### config.mk
export PLATFORM = ihp-sg13g2
export DESIGN_NAME = mux_nto1_serializer
export DESIGN_NICKNAME = d
export VERILOG_FILES = /design/src/rtl/mux_nto1_serializer.sv
export SDC_FILE = /design/constraint.sdc
export NUM_CORES = 1
export LEC_CHECK = 0
export BUFFER_PORTS_ARGS = -buffer_cell sg13g2_buf_2
export CORE_MARGIN = 22
export CORE_UTILIZATION = 55
export CTS_CLUSTER_SIZE = 8
export DETAILED_ROUTE_END_ITERATION = 16
export PLACE_DENSITY = 0.8
export RECOVER_POWER = 100
export SETUP_SLACK_MARGIN = 0.05
export SYNTH_ARGS = -nofsm -noshare
export SYNTH_HDL_FRONTEND = slang
export SYNTH_SLANG_ARGS = --single-unit
### constraint.sdc
create_clock -name clk_4f -period 3.5 [get_ports clk_4f]
set_input_delay 0.7 -clock clk_4f [delete_from_list [all_inputs] [get_ports clk_4f]]
set_output_delay 0.7 -clock clk_4f [all_outputs]
set_load 0.1 [all_outputs]
### src/rtl/mux_nto1_serializer.sv
// N-lane to 1-lane serializer with SLOT/PACK modes and out_ready backpressure.
// Optional MUX_LANE_TAG_EN adds out_lane, the source lane of each beat.
module mux_nto1_serializer #(
  parameter int NUM_LANES = 4,
  parameter int DATA_W    = 8,
  parameter int LANE_W    = $clog2(NUM_LANES)
) (
  input  logic                        clk_4f,
  input  logic                        reset,
  input  logic                        mode_pack,
  input  logic                        in_load,
  input  logic [NUM_LANES-1:0]        in_valid,
  input  logic [NUM_LANES*DATA_W-1:0] in_data,
  output logic                        in_ready,
  output logic                        out_valid,
  input  logic                        out_ready,
  output logic [DATA_W-1:0]           out_data,
  output logic                        out_empty,
`ifdef MUX_LANE_TAG_EN
  output logic [LANE_W-1:0]           out_lane,
`endif
  output logic                        out_last
);

  typedef enum logic {IDLE, SHIFT} state_t;

  state_t                      state;
  logic [NUM_LANES*DATA_W-1:0] data_q;
  logic [NUM_LANES-1:0]        mask_q;
  logic [NUM_LANES-1:0]        vld_q;
  logic                        mode_q;

  logic                        accept;
  logic                        beat_acc;
  logic [NUM_LANES-1:0]        src_mask;
  logic [NUM_LANES*DATA_W-1:0] src_data;
  logic [NUM_LANES-1:0]        src_vld;
  logic                        src_mode;
  logic [LANE_W-1:0]           nxt_lane;
  logic                        nxt_any;
  logic                        nxt_last;
  logic                        nxt_vbit;
  logic [DATA_W-1:0]           nxt_byte;

  assign in_ready = !reset &&
                    (state == IDLE ||
                     (out_last && out_ready));
  assign accept   = in_load && in_ready;
  assign beat_acc = (state == SHIFT) && out_ready;

  // A new word takes priority; otherwise drop the lane just emitted
  always_comb begin
    src_mask = '0;
    src_data = data_q;
    src_vld  = vld_q;
    src_mode = mode_q;
    unique case (1'b1)
      accept: begin
        src_mask = mode_pack ? in_valid : '1;
        src_data = in_data;
        src_vld  = in_valid;
        src_mode = mode_pack;
      end
      default: begin
        src_mask = mask_q & (mask_q - 1'b1);
      end
    endcase
  end

  always_comb begin
    nxt_lane = '0;
    for (int i = NUM_LANES - 1; i >= 0; i--) begin
      if (src_mask[i]) nxt_lane = LANE_W'(i);
    end
  end

  assign nxt_any  = |src_mask;
  assign nxt_last = nxt_any &&
                    ((src_mask & (src_mask - 1'b1)) == '0);
  assign nxt_vbit = src_vld[nxt_lane];
  assign nxt_byte = src_data[nxt_lane*DATA_W +: DATA_W];

  always_ff @(posedge clk_4f) begin
    if (reset) begin
      state     <= IDLE;
      data_q    <= '0;
      mask_q    <= '0;
      vld_q     <= '0;
      mode_q    <= 1'b0;
      out_valid <= 1'b0;
      out_data  <= '0;
      out_empty <= 1'b0;
      out_last  <= 1'b0;
`ifdef MUX_LANE_TAG_EN
      out_lane  <= '0;
`endif
    end else if (accept || beat_acc) begin
      data_q <= src_data;
      vld_q  <= src_vld;
      mode_q <= src_mode;
      mask_q <= src_mask;
      if (nxt_any) begin
        state     <= SHIFT;
        out_valid <= 1'b1;
        out_data  <= (src_mode || nxt_vbit) ? nxt_byte : '0;
        out_empty <= !src_mode && !nxt_vbit;
        out_last  <= nxt_last;
`ifdef MUX_LANE_TAG_EN
        out_lane  <= nxt_lane;
`endif
      end else begin
        state     <= IDLE;
        out_valid <= 1'b0;
        out_empty <= 1'b0;
        out_last  <= 1'b0;
      end
    end
  end

endmodule

==> impl_results.md, run 1 <==
* Rel. slew slack at 79.0%
* Endpoints failing setup at 0
* Gpl congestion at 0.520
* Post-synth top area share at 45.4%
* Total CTS buffers at 9
* Post-Syn Area per Cell at 15.5 sq um
* Tapcell Cnt at 0
* Distinct cell type count after synthesis at 30
* Ys Warns at 1
* Final Cell Area at 6580 sq um
* Total setup buffers inserted after CTS at 0
* Crit path from: reset
* I/O Buffers at 52
* Die area at 21000 sq um
* Initial antenna violation count at 0
* Post-cts resize count at 0
* Clock skew at 0.0102 ns
* Max-cap violation count at 0
* Max incr delay on CP at 0.28 ns
* Leakage power at 226 nW
* Sequential fraction of the synthesis area at 45.4%
* Clock sink count at 52
* Hold Crit Class: flip-flop to flip-flop
* P per Cell Area at 187 nW/um^2
* Fin crit share at 59.2%
* Flop and latch count out of synthesis at 52
* DR vias/cell at 6.05
* Antenna Nets Post-Route at 0
* Nets at 525
* Layout fillers at 551
* Router iterations before antenna repair at 4
* Slew @ Worst Pin at 0.527 ns
* GR Overflow Total at 0
* Floorplan die width at 145 um
* Dpl hpwl at 9270 um
* FF-to-FF Start: mask_q[1]
* Share of layout cells above drive strength 1 at 10.1%
* Fmax achieved at 483 MHz
* RSZ-0062 raised after global routing: no
* Peak VDD IR at 2.64 mV
* CP max stage cell: a21oi_1
* Worst-path fanout max at 8
* Gr usage total at 7.69%
* Max-fanout violation count at 0
* Synth Flop Type: dfrbpq_1
* H-tree depth at 3
* Initial DRC Count at 241
* Synthesized area at 5620 sq um
* Cell taking the most area after synthesis: dfrbpq_1
* Rows at 26
* Top cells by area, synth: dfrbpq_1 45%, nand2_1 12%, a21oi_1 7.1%
* Core Region at 9910 sq um
* Status: complete, no violations
* Cell chain of the critical path: buf_1 > nand2b_1 > a21oi_1 > buf_1 > buf_1 > buf_1 > buf_1 > nand2_1 > a21oi_1
* Vias at 2941
* Initial core utilization at 56.7%
* Clk Tree Root Cell: buf_4
* Die height at 145 um
* P&R area growth vs syn at 17.2%
* Commonest non-fill, non-tap cells in the layout: 90 x nand2_1, 52 x dfrbpq_1, 52 x tiehi
* Largest net degree at the start of global routing at 9
* Crit end category: flip-flop
* CTS Hold Bufs at 0
* I/O pin count at 53
* Post-Route WL at 11700 um
* Total negative slack at 0 ns
* Mapped Cells at 362
* WP data required at 3.60 ns
* Drt drc at 0
* Clock Latency Late Sink at 0.24 ns
* Clock Pin Slew Worst Setup and Hold Paths at 0.06 ns
* Final min period at 2.07 ns
* Final hold vios at 0
* Crit Path Category: input pin to flip-flop
* Avg WL per Cell at 24.1 um
* Commonest non-fill, non-tap cell in the layout: nand2_1
* N_diodes at 0
* Post-Place Cell Area at 6460 sq um
* CTS Buffer Depth at 2
* Fin. max-slew vios at 0
* Vias in the first global route at 3003
* First-pass GRT wire length at 18600 um
* Hold Crit Start: out_data[0]
* Crit start category: input pin
* Crit-path most repeated cell: buf_1
* CTS tree: done
* WP data arrival at 2.17 ns
[stage by stage]
stage                     cells  hold WS [ns]  setup slack, ns  util (%)  power (W)
after floorplan             413         0.277             1.18         -   0.000957
after global placement      473         0.271             1.41      65.2    0.00100
after detailed placement    473         0.276             1.33      65.2    0.00101
after CTS                   486         0.291             1.55      66.7    0.00124
after global routing        486         0.303             1.32      66.4    0.00127
final                       486         0.285             1.43      66.4    0.00123
[critical path: cells and delay by family]
family          cells  cell delay, ns
buf+inv             5            0.84
compound gates      2            0.37
simple gates        2            0.25
[sequential cells by signal, summed over array words and instances, names as in the netlist]
signal / flops
vld_q: 4
mask_q: 4
out_empty: 1
out_last: 1
state: 1
mode_q: 1
out_data: 8
data_q: 32
[logic make-up after synthesis]
family	after synthesis	synth area share [%]
flops	52	45.4
simple gates	153	22.4
buf+inv	35	5.36
xor+xnor	3	0.776
compound gates	100	17.3
mux	18	8.66
other cells	1	0.129
[layer usage]
metal   wire length (um)  global-route usage [%]  vias up  share of wire (%)
Metal5                 0                       0        -                  0
Metal1                 -                       -     1517                  -
Metal2              5930                    19.4     1350                 51
Metal4               450                  0.0876        0                3.8
Metal3              5340                    12.2       74                 46
[path summary, 6_finish.rpt]
check | to | slack [ns] | cells past startpoint
worst max-delay path | data_q[0] | 1.43 | 9
worst min register to register | out_data[0] | 0.29 | 2
worst max register to register | out_data[7] | 1.64 | 7
worst min-delay path | out_data[0] | 0.29 | 2
[power by group]
group	internal, W	switching, W
clock	0.0000985	0.000136
combinational	0.0000607	0.0000952
sequential	0.000830	0.00000978
[Yosys cell counts, types with 5 or more instances]
cell type and number:
nor4_1 17, nand2_1 90, mux2_1 10, a21oi_1 44, o21ai_1 34, buf_2 5
nor2_1 10, nor3_1 5, dfrbpq_1 52, inv_1 6, mux4_1 8, a21o_1 5
nand2b_1 13, a22oi_1 12, buf_1 21
[area by class of cell]
class / instances / area, sq um / area share, %
tie: 52 / 377 / 5.74
inverter: 6 / 32.7 / 0.496
multi-input combinational: 274 / 2750 / 41.9
timing repair buffer: 89 / 715 / 10.9
sequential: 52 / 2550 / 38.7
clock buffer: 9 / 131 / 1.99
clock inverter: 4 / 21.8 / 0.331
No activity file was read; power rests on OpenSTA's default activity.
==> inputs of run 2 (changes only) <==
ABC_AREA = 1   (was unset)
CORE_UTILIZATION = 50   (was 55)
PLACE_DENSITY = 0.78   (was 0.8)
clock period = 1.7 ns   (was 3.5 ns; I/O delays follow)
==> run 2 against run 1 <==
Against the previous run:
- die area is 2.8% lower
- critical path depth is 5 higher
- non-clock buffer count is 25 higher
- sequential power is 110% higher
- total power is 130% higher
- hold slack better by 0.027 ns
==> impl_results.md, run 2 <==
* Core Region at 9720 sq um
* DRT Metal2 WL at 5410 um
* WP data arrival at 1.68 ns
* Nets at 530
* Max-fanout violation count at 0
* Largest net degree at the start of global routing at 9
* Crit Path Category: flip-flop to flip-flop
* Clock Latency Late Sink at 0.24 ns
* Leakage power at 240 nW
* Post-synth top cells: 52 x dfrbpq_1, 48 x nand2_1, 41 x o21ai_1
* Most frequent cell after synthesis: dfrbpq_1
* Metal4 Use GR at 0%
* Synth Flop Type: dfrbpq_1
* Share of layout cells above drive strength 1 at 17.4%
* Flop and latch count out of synthesis at 52
* WP depth at 14
* Peak VDD IR at 10.2 mV
* Top cells by area, synth: dfrbpq_1 52%, o21ai_1 7.6%, nand3_1 7.2%
* Critical Path End: out_data[6]
* Vias in the first global route at 2520
* R2R cell count at 14
* Commonest non-fill, non-tap cell in the layout: buf_1
* CTS Hold Bufs at 0
* Synthesized area at 4900 sq um
* Final worst slack at 0.130 ns
* Rows at 26
* DR vias/cell at 5.15
* Post-Route WL at 9780 um
* Router iterations before antenna repair at 4
* Most flops, register: data_q
* Fin. max-slew vios at 0
* I/O pin count at 53
* P&R area growth vs syn at 28.7%
* Total CTS buffers at 9
* Floorplan die width at 143 um
* N_diodes at 0
* GR Overflow Total at 0
* Largest regs: data_q (32), out_data (8)
* Final Cell Area at 6310 sq um
* Sequential fraction of the synthesis area at 52.0%
* FF-to-FF Start: out_last
* Max-cap violation count at 0
* Antenna Nets Post-Route at 0
* First-pass GRT wire length at 14900 um
* Worst-path fanout max at 6
* Tapcell Cnt at 0
* Clock skew at 0.00520 ns
* Max reg flops at 32
* Clock Pin Slew Worst Setup and Hold Paths at 0.05 ns
* Clk Tree Root Cell: buf_4
* CTS Buffer Depth at 2
* Fmax achieved at 637 MHz
* Cell taking the most area after synthesis: dfrbpq_1
* Post-Syn Area per Cell at 14.7 sq um
* CTS tree: done
* H-tree depth at 3
* Max incr delay on CP at 0.20 ns
* Endpoints failing setup at 0
* Cell chain of the critical path: nand2_2 > nand2_2 > nand3_1 > buf_4 > nor2_2 > nand2_2 > nand2_2 > nand2_1 > nor2_2 > buf_8 > nand3_1 > a21oi_1 > nand2_1 > a21oi_1
* Initial DRC Count at 103
* Crit-path most repeated cell: nand2_2
* Total negative slack at 0 ns
* Drt drc at 0
* Status: complete, no violations
* Final min period at 1.57 ns
* Final hold vios at 0
* I/O Buffers at 52
* WP data required at 1.81 ns
* GR Util Metal2 at 17.4%
* Top Family by Delay on Critical Path: simple AND/OR/NAND/NOR gates
* Fin crit share at 92.3%
* Avg WL per Cell at 19.8 um
* WL Metal3 at 4010 um
* Initial antenna violation count at 0
* Metal4 WL at 356 um
* Crit start category: flip-flop
* Die height at 143 um
* Hold Crit Class: flip-flop to flip-flop
* Reg2Reg Setup Slack at 0.13 ns
* Core Util, Final at 64.9%
* Vias at 2546
* Setup WS pre-CTS at -0.0938 ns
* Gpl congestion at 0.509
* Gr usage total at 6.59%
* Worst Path Buf+Inv at 2
* Post-Place Cell Area at 6020 sq um
* P per Cell Area at 447 nW/um^2
* CP max stage cell: dfrbpq_2
* Distinct cell type count after synthesis at 19
* Dpl hpwl at 7940 um
* Slew @ Worst Pin at 0.434 ns
* RR Endpoint: out_data[6]
* Initial core utilization at 50.4%
* GR Layer Usage Metal3 at 9.88%
* Post-synth top area share at 52.0%
* Global route hottest layer: Metal2
* RSZ-0062 raised after global routing: yes
* Commonest non-fill, non-tap cells in the layout: 67 x buf_1, 52 x tiehi, 51 x dfrbpq_1
* Ys Warns at 1
* Mapped Cells at 333
* Clock sink count at 52
* Crit path from: out_last
* Die area at 20400 sq um
* Crit end category: flip-flop
* Rel. slew slack at 82.7%
-- run 2: changes by cell type after synthesis, sizes merged, moves of 5 or more --
cell    delta
o21ai      +7
buf        -9
nor2      +29
nor4      -17
nand2     -36
nand2b    +20
inv       +11
mux4       -8
a21oi     -15
mux2      -10
nand3     +35
a21o       -5
a22oi     -12
-- run 2: layout make-up --
type / instances / area [sq um]
Tie cell: 52 / 377
Timing Repair Buffer: 114 / 973
Sequential cell: 52 / 2550
Multi-Input combinational cell: 243 / 2130
Fill cell: 526 / 3410
Inverter: 17 / 102
Clock buffer: 12 / 152
Clock inverter: 4 / 21.8
-- run 2: kinds of logic after synthesis --
logic type	Yosys count	share of synthesized area (%)
compound gates	71	13.1
buf+inv	37	5.59
flops	52	52.0
other cells	1	0.148
simple gates	172	29.1
-- run 2: worst min-delay path: stages (launching register included) --
cell and delay [ns]:
dfrbpq_1 0.19, nand2_1 0.04, a21oi_1 0.05
-- run 2: through the flow --
| stage | hold slack, ns | cells | total power, W |
|---|---|---|---|
| global placement | 0.296 | 472 | 0.00231 |
| detailed placement | 0.299 | 472 | 0.00232 |
| finish | 0.313 | 494 | 0.00282 |
| floorplan | 0.279 | 384 | 0.00215 |
| CTS | 0.315 | 488 | 0.00280 |
| global route | 0.332 | 494 | 0.00294 |
-- run 2: power breakdown --
group	internal, W	switching (W)
Clock	0.000222	0.000269
Combinational	0.000200	0.000349
Sequential	0.00176	0.0000179
Total	0.00218	0.000636
-- run 2: how the worst min path moves through the flow --
stage	startpoint	endpoint	slack (ns)	depth (start not counted)
6_report	out_data[5]	out_data[5]	0.31	2
5_1_grt	mask_q[0]	mask_q[0]	0.33	2
4_1_cts	mask_q[0]	mask_q[0]	0.31	2
3_5_place_dp	mask_q[0]	mask_q[0]	0.30	2
3_3_place_gp	out_data[6]	out_data[6]	0.30	2
2_1_floorplan	mask_q[0]	mask_q[0]	0.28	2
-- run 2: repair_timing --
| item | 4_1_cts | 5_1_grt |
|---|---|---|
| setup buffers | 0 | 6 |
| resized for setup | 0 | 18 |
| setup endpoints to repair | 0 | 8 |
-- run 2: routing by layer --
layer / share of wire (%) / vias to the layer above
Metal5: 0 / -
Metal4: 3.6 / 0
Metal3: 41 / 56
Metal2: 55 / 1089
Metal1: - / 1401
